<file path="src/rtl/stepper_step_gen.sv">
// Trapezoidal step-pulse generator: accepts move commands and emits
// single-cycle step pulses that accelerate, cruise and decelerate.
//
// state  | meaning
// IDLE   | no move in progress, ready for a command
// ACCEL  | period shrinking toward PERIOD_MIN after each step
// CRUISE | period held at PERIOD_MIN
// DECEL  | period growing back toward PERIOD_START
module stepper_step_gen #(
  parameter int STEP_W       = 16,
  parameter int CNT_W        = 24,
  parameter int PERIOD_START = 50000,
  parameter int PERIOD_MIN   = 5000,
  parameter int RAMP_DEC     = 500
) (
  input  logic              clk,
  input  logic              rst_n,
  input  logic              cmd_valid,
  output logic              cmd_ready,
  input  logic              cmd_dir,
  input  logic [STEP_W-1:0] cmd_steps,
  input  logic              abort,
  output logic              step,
  output logic              dir,
  output logic              busy,
  output logic              done,
  output logic [STEP_W-1:0] steps_left
);

  typedef enum logic [1:0] {
    ST_IDLE,
    ST_ACCEL,
    ST_CRUISE,
    ST_DECEL
  } state_t;

  localparam logic [CNT_W:0] P_START = (CNT_W+1)'(PERIOD_START);
  localparam logic [CNT_W:0] P_MIN   = (CNT_W+1)'(PERIOD_MIN);
  localparam logic [CNT_W:0] P_DEC   = (CNT_W+1)'(RAMP_DEC);

  state_t              state_q;
  logic [CNT_W-1:0]    period_q;
  logic [CNT_W-1:0]    timer_q;
  logic [STEP_W-1:0]   ramp_q;
  logic [STEP_W-1:0]   steps_left_q;
  logic                step_q;
  logic                dir_q;
  logic                busy_q;
  logic                done_q;
  logic                ready_q;

  logic [STEP_W-1:0]   rem_d;
  logic [CNT_W:0]      period_up_d;
  logic [CNT_W-1:0]    period_dn_d;
  state_t              state_d;
  logic [CNT_W-1:0]    period_d;
  logic [STEP_W-1:0]   ramp_d;

  // Profile decision taken at each step pulse, evaluated on the remaining count.
  always_comb begin
    rem_d       = steps_left_q - STEP_W'(1);
    period_up_d = {1'b0, period_q} + P_DEC;
    period_dn_d = period_q - P_DEC[CNT_W-1:0];
    state_d     = state_q;
    period_d    = period_q;
    ramp_d      = ramp_q;
    if (rem_d == '0) begin
      state_d = ST_IDLE;
    end else if (rem_d <= ramp_q) begin
      state_d  = ST_DECEL;
      period_d = (period_up_d > P_START) ? P_START[CNT_W-1:0] : period_up_d[CNT_W-1:0];
      ramp_d   = (ramp_q == '0) ? '0 : ramp_q - STEP_W'(1);
    end else if ({1'b0, period_q} > P_MIN) begin
      state_d  = ST_ACCEL;
      period_d = ({1'b0, period_q} >= P_MIN + P_DEC) ? period_dn_d : P_MIN[CNT_W-1:0];
      ramp_d   = ramp_q + STEP_W'(1);
    end else begin
      state_d = ST_CRUISE;
    end
  end

  always_ff @(posedge clk or negedge rst_n) begin
    if (!rst_n) begin
      state_q      <= ST_IDLE;
      period_q     <= P_START[CNT_W-1:0];
      timer_q      <= '0;
      ramp_q       <= '0;
      steps_left_q <= '0;
      step_q       <= 1'b0;
      dir_q        <= 1'b0;
      busy_q       <= 1'b0;
      done_q       <= 1'b0;
      ready_q      <= 1'b1;
    end else begin
      step_q <= 1'b0;
      done_q <= 1'b0;
      if (state_q == ST_IDLE) begin
        if (cmd_valid && ready_q) begin
          dir_q        <= cmd_dir;
          steps_left_q <= cmd_steps;
          period_q     <= P_START[CNT_W-1:0];
          ramp_q       <= '0;
          if (cmd_steps == '0) begin
            done_q <= 1'b1;
          end else begin
            state_q <= ST_ACCEL;
            step_q  <= 1'b1;
            busy_q  <= 1'b1;
            ready_q <= 1'b0;
          end
        end
      end else if (abort) begin
        // A pulse already on the wire still counts as issued.
        if (step_q) steps_left_q <= rem_d;
        state_q <= ST_IDLE;
        busy_q  <= 1'b0;
        ready_q <= 1'b1;
        done_q  <= 1'b1;
      end else if (step_q) begin
        steps_left_q <= rem_d;
        state_q      <= state_d;
        period_q     <= period_d;
        ramp_q       <= ramp_d;
        // Terminal count at zero: the next pulse lands period_d cycles later.
        timer_q      <= period_d - CNT_W'(2);
        if (rem_d == '0) begin
          busy_q  <= 1'b0;
          ready_q <= 1'b1;
          done_q  <= 1'b1;
        end
      end else if (timer_q == '0) begin
        step_q <= 1'b1;
      end else begin
        timer_q <= timer_q - CNT_W'(1);
      end
    end
  end

  assign cmd_ready  = ready_q;
  assign step       = step_q;
  assign dir        = dir_q;
  assign busy       = busy_q;
  assign done       = done_q;
  assign steps_left = steps_left_q;

endmodule

</file>
<file path="config.mk">
export PLATFORM = ihp-sg13g2
export DESIGN_NAME = stepper_step_gen
export DESIGN_NICKNAME = d
export VERILOG_FILES = /design/src/rtl/stepper_step_gen.sv
export SDC_FILE = /design/constraint.sdc
export NUM_CORES = 1
export LEC_CHECK = 0
export ABC_AREA = 0
export BUFFER_PORTS_ARGS = -buffer_cell sg13g2_buf_2
export CORE_ASPECT_RATIO = 0.8
export CORE_UTILIZATION = 50
export DETAILED_ROUTE_END_ITERATION = 7
export GPL_ROUTABILITY_DRIVEN = 1
export PLACE_DENSITY = 0.74
export SLEW_MARGIN = 20
export SYNTH_ARGS = -nofsm -noshare
export SYNTH_HDL_FRONTEND = slang
export SYNTH_SLANG_ARGS = --single-unit
</file>
<file path="constraint.sdc">
create_clock -name clk -period 4.7 [get_ports clk]
set_input_delay 0.47 -clock clk [delete_from_list [all_inputs] [get_ports clk]]
set_output_delay 0.47 -clock clk [all_outputs]
set_load 0.02 [all_outputs]
</file>
=== Yosys cells after proc, flatten, opt, wreduce, memory -nomap -nowiden ===
Index checks and enable logic that the tools add are counted.
Widths: inputs -> output; s select.

* Bits in registers: 87
* Input port bits: 21

* $add $sub $neg: 7
* Magnitude comparators: 4
* Equality and inequality tests: 5
* Mux-type cells: 54
* Bitwise logic cells: 2
* Reduce and logical (&&, ||, !) cells: 17

{| class="wikitable"
|+ Operator list
! cell !! number
|-
| $mux 24 || 11
|-
| $mux 16 || 11
|-
| $logic_not 16->1 || 3
|-
| $sub 16x1->16 const B || 2
|-
| $add 24x9->25 const B || 1
|-
| $gt 25x16->1 const B || 1
|-
| $ge 24x13->1 const B || 1
|-
| $gt 24x13->1 const B || 1
|-
| $logic_not 24->1 || 1
|-
| $mux 1 || 24
|-
| $sub 24x1->24 const B || 1
|-
| $sub 24x2->24 const B || 1
|-
| $sub 24x9->24 const B || 1
|-
| $add 16x1->16 const B || 1
|-
| $le 16x16->1 || 1
|-
| $mux 2 || 8
|-
| $reduce_and 3->1 || 3
|-
| $reduce_bool 3->1 || 3
|-
| $ne 2x2->1 const B || 3
|-
| $reduce_and 5->1 || 1
|-
| $ne 2x1->1 const B || 2
|-
| $reduce_and 2->1 || 2
|-
| $reduce_and 4->1 || 1
|-
| $logic_not 2->1 || 1
|-
| 3 further kinds || 4
|}

=== Logic depth before layout (Yosys ltp) ===
Gate-level depths: netlist of run 1.

* Depth after elaboration: 8
* Depth in mapped cells: 22

=== Worst setup path before layout of run 1 ===
No wires, ideal clock.

* Path type: flip-flop to flip-flop
* Start point: register steps_left_q[4] (netlist: steps_left[4])
* End point: register timer_q[12]
* Setup time: 0.138 ns
* Arrival: 2.809 ns
* Slack: 1.753 ns
* Cell stages (with the launch flop): 21
* Clock period less this slack: 2.947 ns
* Path through: dfrbpq_1 buf_8 or4_1 buf_4 nor3_2 and2_1 buf_8 a21o_2 a221oi_1 a221oi_1 or3_1 buf_8 a221oi_1 nor4_2 nand4_1 buf_2 or4_1 buf_4 or4_1 xnor2_1 a221oi_1

* Word-level cells in the longest chain between the ends: 6

{| class="wikitable"
|+ RTL lines
! element !! RTL line !! text
|-
| from (decl) || 45 || <nowiki>logic [STEP_W-1:0] steps_left_q;</nowiki>
|-
| from (signal assigned) || 100 || <nowiki>steps_left_q <= cmd_steps;</nowiki>
|-
| from (signal assigned) || 114 || <nowiki>if (step_q) steps_left_q <= rem_d;</nowiki>
|-
| from (signal assigned) || 120 || <nowiki>steps_left_q <= rem_d;</nowiki>
|-
| $sub 16x1->16 * || 61 || <nowiki>rem_d = steps_left_q - STEP_W'(1);</nowiki>
|-
| $le 16x16->1 || 69 || <nowiki>end else if (rem_d <= ramp_q) begin</nowiki>
|-
| $mux 24 || 69 ||
|-
| $mux 24 * || 67 || <nowiki>if (rem_d == '0) begin</nowiki>
|-
| $sub 24x2->24 * || 125 || <nowiki>timer_q <= period_d - CNT_W'(2);</nowiki>
|-
| $mux 24 * || 119 || <nowiki>end else if (step_q) begin</nowiki>
|-
| to (signal assigned) || 125 ||
|-
| to (signal assigned) || 134 || <nowiki>timer_q <= timer_q - CNT_W'(1);</nowiki>
|-
| to (decl) || 43 || <nowiki>logic [CNT_W-1:0] timer_q;</nowiki>
|}

Every way passes the cells marked *; elsewhere a longest branch is shown, timed or not.
A chain may end at the register's enable or synchronous reset.

=== Worst setup path after layout of run 1 ===
* Start point: register steps_left_q[9] (netlist: steps_left[9])
* End point: register timer_q[12]

The elaborated chain is that of the path after synthesis.

==> summary by stage, run 1 <==
Clock network
Once the clock tree was built, the setup fixing pass inserted 0 buffers. After clock tree synthesis, the flow added hold-fix buffers numbering 0. The clock-pin slew on the worst setup and hold paths is 0.03 ns.

CTS built an H-tree with a depth of 4. No sink is reached through more buffers than the 2 on the longest clock path. The number of resized instances in the post-cts repair step is 0.

In this run, CTS created clock tree buffers numbering 17. TritonCTS built the clock tree. The number of sinks driven by the clock tree is 87. Clock latency on the worst-skew pair, taken at its later pin, is 0.30 ns. The cell chosen for the clock root is buf_8.

Timing
After layout, the minimum clock period comes to 3.743 ns. Setup violations remaining at the end of the flow were counted as 0. Hold timing on the final database bottoms out at a slack of 0.3018 ns. The final-report max-slew violation count was 0. The final worst clock skew is 0.01246 ns. The max-fanout violation count was 1.

The final-report hold violation count is 0. The post-route setup TNS is 0 ns. The upper clock frequency limit is 267.2 MHz. The slew of the pin with the lowest slew margin is 0.4836 ns. The part of the cycle the worst path needs is 79.63%.

Headroom to the max-slew limit came out at 80.71%. Setup repair after global routing left no endpoint under its margin.

Hold path
The kind of path behind the tightest hold check is flip-flop to flip-flop. The hold path endpoint is period_q[22]$_DFFE_PN0P_. The worst hold path was traced through 2 stages. The startpoint identified for the worst hold timing path is period_q[22]$_DFFE_PN0P_.

Setup path
The worst setup path is launched from a flip-flop. STA classifies the critical path endpoint as a flip-flop. The register-to-register setup slack is 0.96 ns. The worst register-to-register path begins at steps_left[9]$_DFFE_PN0P_.

Of all nets on the critical path, the largest fanout is 8. The highest cell delay on the worst timing path is 0.43 ns. The signal on the critical path passes through nor3_1, nand3_1, o21ai_1, xnor2_1, o21ai_1, and4_1, or3_1, buf_1, nand4_1, nand3_1, nand4_1, or4_1, or4_1, xnor2_1, a221oi_1. The worst setup path is of the flip-flop to flip-flop kind. The number of cells traversed by the worst register-to-register path is 15. The slowest cell on the critical path is nor3_1. In this run the critical register-to-register path is captured at timer_q[12]$_DFFE_PN0P_. Data arrives at the worst endpoint at 3.90 ns. At the worst endpoint, the required time is 4.86 ns.

Floorplan
Measured along the x axis, the die boundary spans 222.4 um. The placement row count is 39. The number of tap cells added at floorplan is 0. From bottom edge to top edge, the die measures 184.9 um. The die covers 41120 um2. The total area inside the core boundary comes to 27530 um2. The number of top-level pins is 42. Once the floorplan was initialized, standard cells occupied 51.02% of the core.

Power
Power spread over the standard cell area amounts to 307.0 nW/um2. The leakage power is 865.5 nW. The overall power consumption is 0.004545 W. The largest voltage drop on the vdd net is 5.210 mV.

Synthesis
Summed over all instances, the cell type with the most area after synthesis is dfrbpq_1. Ranked by total cell area, the synthesized netlist is headed by dfrbpq_1, o21ai_1, nand2_1. The total nets after synthesis is 1120.

The flip-flop and latch count after synthesis is 87. The share of synthesized area in the top cell type comes to 30.35%. For this run, the number of Yosys warnings is 1.

Counting every instance in the synthesized netlist gives 1099. The register area share after synthesis is 30.35%. A synthesized cell averages 12.78 um2. The post-synthesis instance area is 14050 um2.

The distinct cell type count of the synthesized netlist is 37.

Drt
The detailed-route DRC error count is 0. The mean number of vias per cell is 7.021. The routed wirelength normalized by instance count is 27.25 um. Across all layers, the routed design uses 8102 vias. The number of routed nets with antenna violations is 0. The iteration-0 DRC count of the detailed router is 422. The total wire length is 31440 um.

Before antenna repair, the detailed router went through 5 iterations.

Global route
The initial antenna violation count is 0. In the global route stage, overall resource usage came out at 10.11%. The via count of the first global-routing pass came to 7965. The largest net degree at the start of global routing is 17.

The first global-routing pass estimated 49520 um of wire. Summed over all layers, the global routing overflow is 0.

Job
The max-capacitance violation count is 0.

Layout
The number of antenna repair diodes is 0. The leading cell type in the layout, fill and taps excluded is o21ai_1. The post-route cell area is 14800 um2. The final-stage net count is 1168. The share of final-layout standard cells stronger than drive strength 1 is 6.672%. In the layout the commonest cells are o21ai_1, buf_1, nand2_1, dfrbpq_1, nor2_1. Relative to the synthesized area, the layout overhead comes to 5.400%. The utilization after layout is 53.78%.

Status
The run finished, with violations left. The checks that failed: max-fanout violations.

Place
The cell area after placement is 14010 um2. The routability-driven placement congestion ratio is 0.5088. The count of port buffers added during placement is 41. Detailed placement ended at an HPWL of 24730 um.
[cells by family (layout without fill, tap and decap cells)]
group                     Yosys count  after routing  synth area share (%)
AOI/OAI and AO/OA                 331            331                 23.67
muxes                               6              6                0.7752
DFF                                87             87                 30.35
and+or+nand+nor                   486            486                 32.13
xor gates and xnor gates           30             30                 3.101
buffers and inverters             159            214                 9.974
[critical path: cells and delay by family (launching register included)]
kind                      cells  cell delay, ns
xor gates and xnor gates      2            0.24
AOI/OAI and AO/OA             3            0.57
DFF                           1            0.26
buffers and inverters         1            0.19
and+or+nand+nor               9            2.33
[where the power goes]
group / switching [W] / internal (W)
logic: 0.00146 / 0.000813
clock network: 0.000241 / 0.000515
registers: 0.000179 / 0.00134
[synthesized netlist by cell type, drive strengths merged]
library cell / number
o21ai: 158
buf: 116
nand2: 91
dfrbpq: 87
nor2: 85
a21oi: 72
a22oi: 56
nand3: 54
nor3: 48
inv: 43
nor4: 36
nand2b: 35
and2: 28
nor2b: 27
a21o: 24
a221oi: 21
xnor2: 21
nand4: 18
or2: 17
or4: 12
or3: 11
and4: 10
xor2: 9
and3: 8
mux2: 6
nand3b: 6
[layout make-up]
class / count / area, um2
clock buffer: 17 / 749.3
clock inverter: 9 / 48.99
fill: 1590 / 12720
inverter: 43 / 234.1
multi-input combinational: 853 / 8383
sequential: 87 / 4262
timing repair buffer: 145 / 1127
[sequential cells by signal (all words and copies together) (netlist names)]
signal / cells
timer_q: 24
busy: 1
steps_left: 16
dir: 1
cmd_ready: 1
state_q: 2
period_q: 24
ramp_q: 16
done: 1
step: 1
[how the worst max path moves through the flow]
stage,cells after the start,to,from,slack (ns)
2_1_floorplan,20,timer_q[12]$_DFFE_PN0P_,steps_left[4]$_DFFE_PN0P_,1.75
3_3_place_gp,16,timer_q[22]$_DFFE_PN0P_,steps_left[9]$_DFFE_PN0P_,1.22
3_5_place_dp,15,timer_q[12]$_DFFE_PN0P_,steps_left[9]$_DFFE_PN0P_,1.10
4_1_cts,15,timer_q[12]$_DFFE_PN0P_,steps_left[9]$_DFFE_PN0P_,1.0
5_1_grt,15,timer_q[12]$_DFFE_PN0P_,steps_left[9]$_DFFE_PN0P_,0.63
6_report,15,timer_q[12]$_DFFE_PN0P_,steps_left[9]$_DFFE_PN0P_,0.96
[metrics by stage]
step | cells | worst slack [ns]
2_1_floorplan | 1099 | 1.753
3_3_place_gp | 1128 | 1.218
3_5_place_dp | 1128 | 1.103
4_1_cts | 1154 | 0.9998
5_1_grt | 1154 | 0.6320
6_report | 1154 | 0.9572
[layer usage]
metal	track usage [%]	wire length, um
Metal2	21.33	13640
Metal3	19.08	16620
Metal4	0.1494	1147
Metal5	0	28
Power figures use the tool's default switching activity.
==> inputs of run 2 (changes only) <==
- ABC_AREA: 0 -> 1
- PLACE_DENSITY: 0.74 -> 0.77
- clock period: 4.7 -> 3.3 ns (I/O delays scaled with it)
==> summary by stage, run 2 <==
Timing
The post-route setup TNS came to -1.484 ns (-1.484 ns). The final worst clock skew was 0.004968 ns (-0.007497 ns). The setup violation total in the final timing report was 12 (+12). The final-report hold violation count is 0 (unchanged).

The upper clock frequency limit came to 285.9 MHz (+7.0%). The worst slew margin relative to its limit came to 80.98% (+0.27 points). The final period demand of the worst path is 3.497 ns (-0.2456 ns). The max-fanout violation count is 1 (unchanged).

The final-report max-slew violation count came to 0 (unchanged). The part of the cycle the worst path needs is 106.0% (+26 points). The slack of the critical path was -0.1972 ns (-1.154 ns). The slew of the pin with the lowest slew margin is 0.4769 ns (-0.006709 ns).

Setup repair after global routing could not meet its margin everywhere.

Layout
The final-stage net count was 1289 (+10%). In the final layout, the registers with the most flip-flops are period_q: 24 flops, timer_q: 24 flops. In the layout the commonest cells are nand2_1, inv_1, buf_1, o21ai_1, nor2_1. The post-route cell area came to 14740 um2 (-0.45%).

Compared with the post-synthesis result, the final layout area differs by 14.82%. The leading cell type in the layout, fill and taps excluded is nand2_1. The share of final-layout standard cells stronger than drive strength 1 was 13.25% (+6.6 points). The number of standard cells in the layout, taps in and fillers out came to 1275 (+10%). The number of fill cells in the layout is 1424 (-10%). The number of antenna repair diodes was 0 (unchanged).

Drt
The first-pass detailed-route iteration total was 5 (unchanged). The routed wirelength normalized by instance count came to 21.28 um (-22%). The via count of the routed design came to 7486 (-7.6%). The number of routed nets with antenna violations was 0 (unchanged).

The iteration-0 DRC count of the detailed router is 480 (+14%). The detailed-route DRC error count is 0 (unchanged). The total wire length is 27130 um (-14%). The mean number of vias per cell is 5.871 (-16%).

Clock network
The number of clock buffers inserted by TritonCTS is 17 (unchanged). The number of sinks driven by the clock tree was 87 (unchanged). The clock-pin slew on the worst setup and hold paths is 0.03 ns (about the same). The maximum level of the CTS H-tree is 4 (unchanged). The maximum buffer depth of the clock tree is 2 (unchanged). The root buffer cell chosen for the clock tree is buf_8. The TritonCTS clock tree is built.

The clock latency of the later-clocked register in the worst-skew pair is 0.30 ns (about the same). The number of buffers inserted for hold repair after clock tree synthesis came to 0 (unchanged).

Place
The final HPWL from detailed placement was 20770 um (-16%). The post-placement worst setup slack was -0.06747 ns (-1.170 ns). The instance count after placement with tap cells included is 1211 (+7.4%). The routability-driven placement congestion ratio is 0.5042 (-0.90%). The count of port buffers added during placement came to 41 (unchanged). The cell area after placement is 13520 um2 (-3.4%).

Setup path
The worst path arrival time came to 3.68 ns (-0.22 ns). In this run the critical register-to-register path is launched from steps_left[1]$_DFFE_PN0P_. The most numerous cell type found on the critical path is nand2_2.

By startpoint and endpoint, the worst setup path is classified as flip-flop to flip-flop. On the critical path, the stage with the largest delay is an instance of nor3_2. The type of destination of the critical path is a flip-flop. The highest cell delay on the worst timing path was 0.23 ns (-0.20 ns). The worst register-to-register path ends at timer_q[23]$_DFFE_PN0P_. The startpoint type of the worst setup path is a flip-flop. The biggest fanout along the worst timing path is 6 (-2). The number of cells traversed by the worst register-to-register path came to 32 (+17).

Following the worst setup path forward leads to its endpoint at timer_q[23]$_DFFE_PN0P_. The critical path required time is 3.48 ns (-1.38 ns). The most critical setup path has its startpoint at steps_left[1]$_DFFE_PN0P_.

The register-to-register setup slack is -0.20 ns (-1.15 ns).

Power
The switching share of total power is 40.15% (-1.2 points). The power share of the clock group is 16.9% (+0.3 points). The share of power burned in combinational logic is 49.4% (-0.6 points). The largest voltage drop on the vdd net is 7.486 mV (+44%). The sequential share of power is 33.7% (+0.3 points).

The power per standard cell area is 437.2 nW/um2 (+42%). The leakage power is 709.7 nW (-18%). The net switching power is 0.002587 W (+38%). The internal cell power is 0.003855 W (+45%).

Floorplan
The floorplan die height is 178.3 um (-3.6%). The horizontal die dimension is 214.1 um (-3.7%). The number of top-level pins is 42 (unchanged). The core area is 24970 um2 (-9.3%).

The number of tap cells added at floorplan came to 0 (unchanged). The full die area was 38180 um2 (-7.2%). The placement row count is 37 (-5.1%). The starting density of the core is 51.39% (+0.37 points).

Synthesis
Among all cell types in the netlist, the one instantiated most often is nand2_1. The distinct cell type count of the synthesized netlist was 32 (-14%). The flip-flop and latch count after synthesis is 87 (unchanged). Among all flip-flop cells after synthesis, the most frequent one is dfrbpq_1. The count of warnings emitted by yosys is 1 (unchanged). The largest total area in the synthesized netlist belongs to dfrbpq_1. The post-synthesis instance area is 12840 um2 (-8.6%). The number of instances in the synthesized netlist is 1107 (+0.73%). The share of the synthesized area in the top cell type is 33.21% (+2.9 points). The total nets after synthesis came to 1128 (+0.71%). Ranked by total cell area, the synthesized netlist is headed by dfrbpq_1, nand2_1, o21ai_1. The register area share after synthesis was 33.21% (+2.9 points).

The mean instance size in the synthesized netlist was 11.59 um2 (-9.3%). In the synthesized netlist, the cells that appear most often are nand2_1, inv_1, o21ai_1, nor2_1, nand3_1.

Job
The max-capacitance violation count is 0 (unchanged).

Global route
The overall overflow remaining after global route is 0 (unchanged). The largest net degree at the start of global routing was 17 (unchanged). The overall global routing resource usage is 9.461% (-0.65 points).

The initial antenna violation count came to 0 (unchanged). The wire length of the first global-routing pass is 42880 um (-13%). The via count of the first global-routing pass came to 7391 (-7.2%).

Status
The checks that failed: max-fanout violations, negative setup slack. The flow ran to the end, but the final reports show violations.

Hold path
The kind of path behind the tightest hold check is primary input to flip-flop. The count of cells along the worst hold path is 2 (unchanged).
-- run 2: worst min path at each step --
| stage | slack [ns] | startpoint | end |
|---|---|---|---|
| 2_1_floorplan | 0.27 | period_q[0]$_DFFE_PN0P_ | period_q[0]$_DFFE_PN0P_ |
| 3_3_place_gp | 0.28 | period_q[0]$_DFFE_PN0P_ | period_q[0]$_DFFE_PN0P_ |
| 3_5_place_dp | 0.29 | period_q[0]$_DFFE_PN0P_ | period_q[0]$_DFFE_PN0P_ |
| 4_1_cts | 0.21 | cmd_dir | dir$_DFFE_PN0P_ |
| 5_1_grt | 0.19 | cmd_dir | dir$_DFFE_PN0P_ |
| 6_report | 0.22 | cmd_dir | dir$_DFFE_PN0P_ |
-- run 2: repair_timing --
action,CTS,global route
endpoints found under the hold margin,0,0
cloned,0,0
gates resized for setup,1,32
setup buffers,1,37
pin swaps,1,24
endpoints found under the setup margin,22,25
-- run 2: logic make-up (layout without fill, tap and decap cells) --
logic type                count (synthesis)  after routing  share of synthesized area, %
AOI/OAI and AO/OA                       221            221                         16.42
xor gates and xnor gates                 26             26                         2.940
buffers and inverters                   227            395                         12.23
DFF                                      87             87                         33.21
muxes                                     1              1                        0.1414
and+or+nand+nor                         545            545                         35.06
-- run 2: cell type report --
class / count / area (um2) / area share (%)
Timing Repair Buffer: 184 / 1501 / 10.18
Multi-Input combinational cell: 793 / 7103 / 48.20
Clock buffer: 17 / 749.3 / 5.085
Inverter: 185 / 1072 / 7.277
Sequential cell: 87 / 4262 / 28.92
Clock inverter: 9 / 48.99 / 0.3324
-- run 2: metal layers --
metal / global-route usage (%) / routed length (um) / vias to the layer above
Metal1: - / - / 3947
Metal5: 0 / 34 / -
Metal3: 16.38 / 12720 / 203
Metal2: 21.94 / 13400 / 3329
Metal4: 0.04685 / 976 / 7
-- run 2: critical path: cells and delay by family (launching register included) --
kind	cells	cell delay (ns)
buffers and inverters	4	0.40
and+or+nand+nor	28	2.80
DFF	1	0.18
-- run 2: stage by stage --
stage / hold WS (ns) / utilization, % / total power, W
final: 0.2199 / 59.01 / 0.006443
after floorplan: 0.2676 / - / 0.004366
after CTS: 0.2075 / 57.49 / 0.006259
after detailed placement: 0.2878 / 54.16 / 0.005137
after global routing: 0.1934 / 59.01 / 0.006902
after global placement: 0.2836 / 54.16 / 0.005091
-- run 2: power groups by stage --
stage	Clock [W]	Combinational [W]	Sequential, W
finish	0.00109	0.00318	0.00217
global route	0.00114	0.00356	0.00221
global placement	0	0.00291	0.00218
floorplan	0	0.00219	0.00217
detailed placement	0	0.00296	0.00218
CTS	0.00110	0.00299	0.00217
==> inputs of run 3 (changes only) <==
- PLACE_DENSITY: 0.77 -> 0.74
- clock period: 3.3 -> 3.5 ns (I/O delays scaled with it)
==> summary by stage, run 3 (synthesized netlist as in run 2, its figures left out) <==
Status
The flow ran to the end, but the final reports show violations. The checks that failed: max-fanout violations.

Global route
The overall global routing resource usage is 9.664% (+0.20 points). The initial antenna violation count is 0 (unchanged). The overall overflow remaining after global route is 0 (unchanged). The via count of the first global-routing pass is 7201 (-2.6%).

The wire length of the first global-routing pass is 43570 um (+1.6%). The largest net degree at the start of global routing is 17 (unchanged).

Hold path
The count of cells along the worst hold path is 2 (unchanged). In this run the worst hold path is classified as primary input to flip-flop. The path with the worst hold slack has its endpoint at dir$_DFFE_PN0P_. The worst hold path begins at cmd_dir.

Clock network
The number of sinks driven by the clock tree came to 87 (unchanged). The maximum buffer depth of the clock tree was 2 (unchanged). The number of clock buffers inserted by TritonCTS is 17 (unchanged). The clock latency of the later-clocked register in the worst-skew pair is 0.30 ns (about the same). The number of buffers inserted for hold repair after clock tree synthesis is 0 (unchanged). The TritonCTS clock tree is built. The cell chosen for the clock root is buf_8. The clock-pin slew on the worst setup and hold paths is 0.03 ns (about the same). The maximum level of the CTS H-tree was 4 (unchanged).

Setup path
The worst path arrival time was 3.62 ns (-0.06 ns). The critical path class is flip-flop to flip-flop. The biggest fanout along the worst timing path is 7 (+1). The number of cells traversed by the worst register-to-register path came to 32 (unchanged). The type of destination of the critical path is a flip-flop.

The slowest cell on the critical path is nand4_1. The worst register-to-register path begins at steps_left[0]$_DFFE_PN0P_. The most frequent cell on the critical path is nor2_2. The startpoint type of the worst setup path is a flip-flop. The register-to-register setup slack is 0.07 ns (+0.26 ns). The worst flop-to-flop path endpoint is timer_q[20]$_DFFE_PN0P_.

The highest cell delay on the worst timing path is 0.21 ns (-0.02 ns). The critical path required time came to 3.68 ns (+0.20 ns).

Power
The power per standard cell area is 417.6 nW/um2 (-4.5%). The leakage power is 708.0 nW (-0.25%). The largest voltage drop on the vdd net is 9.914 mV (+32%).

Place
The count of port buffers added during placement is 41 (unchanged). The instance count after placement with tap cells included was 1190 (-1.7%). The routability-driven placement congestion ratio is 0.5115 (+1.4%). The cell area after placement is 13340 um2 (-1.3%). The final HPWL from detailed placement is 20810 um (+0.19%).

Drt
The routed length on Metal2 was 13360 um (-0.31%). The first-pass detailed-route iteration total was 5 (unchanged). The iteration-0 DRC count of the detailed router is 491 (+2.3%). The sum of Metal4 wire segment lengths after detailed routing is 848 um (-13%). The Metal3 wire length is 13080 um (+2.8%). The total wire length came to 27340 um (+0.76%). The mean number of vias per cell is 5.941 (+1.2%).

The number of routed nets with antenna violations is 0 (unchanged). The routed wirelength normalized by instance count was 21.68 um (+1.9%). The via count of the routed design is 7491 (+0.067%). The detailed-route DRC error count was 0 (unchanged).

The highest metal layer carrying signal wires in the routed design is Metal5.

Timing
The final-report max-slew violation count is 0 (unchanged). The slew of the pin with the lowest slew margin is 0.4545 ns (-0.02241 ns). The worst slew margin relative to its limit came to 81.87% (+0.89 points). The final worst clock skew is 0.003395 ns (-0.001572 ns).

The setup violation total in the final timing report is 0 (-12). The part of the cycle the worst path needs was 98.13% (-7.8 points). The final period demand of the worst path was 3.435 ns (-0.06270 ns). The upper clock frequency limit is 291.2 MHz (+1.8%). The max-fanout violation count is 1 (unchanged). The final-report hold violation count is 0 (unchanged).

Floorplan
The core area is 24970 um2 (unchanged). The horizontal die dimension was 214.1 um (unchanged). The placement row count came to 37 (unchanged). The starting density of the core came to 51.39% (unchanged). The number of top-level pins came to 42 (unchanged). The number of tap cells added at floorplan is 0 (unchanged).

The full die area is 38180 um2 (unchanged). The floorplan die height came to 178.3 um (unchanged).

Layout
The number of antenna repair diodes is 0 (unchanged). In the final layout, the registers with the most flip-flops are period_q: 24 flops, timer_q: 24 flops. The number of standard cells in the layout, taps in and fillers out is 1261 (-1.1%).

The number of fill cells in the layout is 1445 (+1.5%). The leading cell type in the layout, fill and taps excluded is nand2_1. The share of final-layout standard cells stronger than drive strength 1 is 14.27% (+1.0 points). The final-stage net count is 1275 (-1.1%). The synthesis-to-layout area growth is 14.24%. Leaving out fill and tap cells, the most frequent cells in the layout are nand2_1, inv_1, o21ai_1, buf_1, nor2_1.

The post-route cell area is 14660 um2 (-0.50%).

Job
The max-capacitance violation count is 0 (unchanged).
-- run 3: stage by stage --
| stage | setup WS [ns] | total power, W | hold WS [ns] | util, % | TNS, ns |
|---|---|---|---|---|---|
| 2_1_floorplan | 0.4377 | 0.004117 | 0.2676 | - | 0 |
| 3_3_place_gp | 0.08877 | 0.004755 | 0.2813 | 53.44 | 0 |
| 3_5_place_dp | -0.002190 | 0.004792 | 0.2825 | 53.44 | -0.002190 |
| 4_1_cts | 0.04092 | 0.005855 | 0.2284 | 56.74 | 0 |
| 5_1_grt | -0.1558 | 0.006582 | 0.2218 | 58.71 | -1.236 |
| 6_report | 0.06547 | 0.006123 | 0.2503 | 58.71 | 0 |
-- run 3: routing by layer --
| layer | GRT usage, % | vias up |
|---|---|---|
| Metal1 | - | 3919 |
| Metal2 | 22.22 | 3390 |
| Metal3 | 16.92 | 177 |
| Metal4 | 0 | 5 |
| Metal5 | 0 | - |
-- run 3: what timing repair did --
| item | in CTS | in global routing |
|---|---|---|
| setup endpoints to repair | 5 | 24 |
| pin swaps | 1 | 29 |
| resized for setup | 1 | 46 |
| setup buffers | 2 | 43 |
-- run 3: critical path, delay by kind of cell, from the launching register on --
| family | cells | cell delay (ns) |
|---|---|---|
| buffers and inverters | 7 | 0.69 |
| AO/OA/AOI/OAI | 1 | 0.06 |
| AND/OR/NAND/NOR | 24 | 2.34 |
| flip-flops | 1 | 0.20 |
-- run 3: area by class of cell --
type	instances	area, um2	share of cell area (%)
inverters	185	1078	7.351
clock inverters	9	48.99	0.3341
multi-input cells	793	7138	48.68
clock buffers	17	749.3	5.111
flip-flops and latches	87	4267	29.11
repair buffers	170	1381	9.417
-- run 3: worst max-delay path by stage --
stage,startpoint,end,cells after the start
after floorplan,timer_q[0]$_DFFE_PN0P_,timer_q[21]$_DFFE_PN0P_,50
after global placement,timer_q[0]$_DFFE_PN0P_,timer_q[1]$_DFFE_PN0P_,48
after detailed placement,timer_q[0]$_DFFE_PN0P_,timer_q[1]$_DFFE_PN0P_,48
after CTS,steps_left[1]$_DFFE_PN0P_,timer_q[18]$_DFFE_PN0P_,29
after global routing,steps_left[0]$_DFFE_PN0P_,timer_q[20]$_DFFE_PN0P_,30
final,steps_left[0]$_DFFE_PN0P_,timer_q[20]$_DFFE_PN0P_,32
-- run 3: report_power, final --
| group | internal, W | switching [W] |
|---|---|---|
| sequential | 0.00185 | 0.000224 |
| clock | 0.000692 | 0.000334 |
| combinational | 0.00110 | 0.00192 |
| total | 0.00365 | 0.00248 |
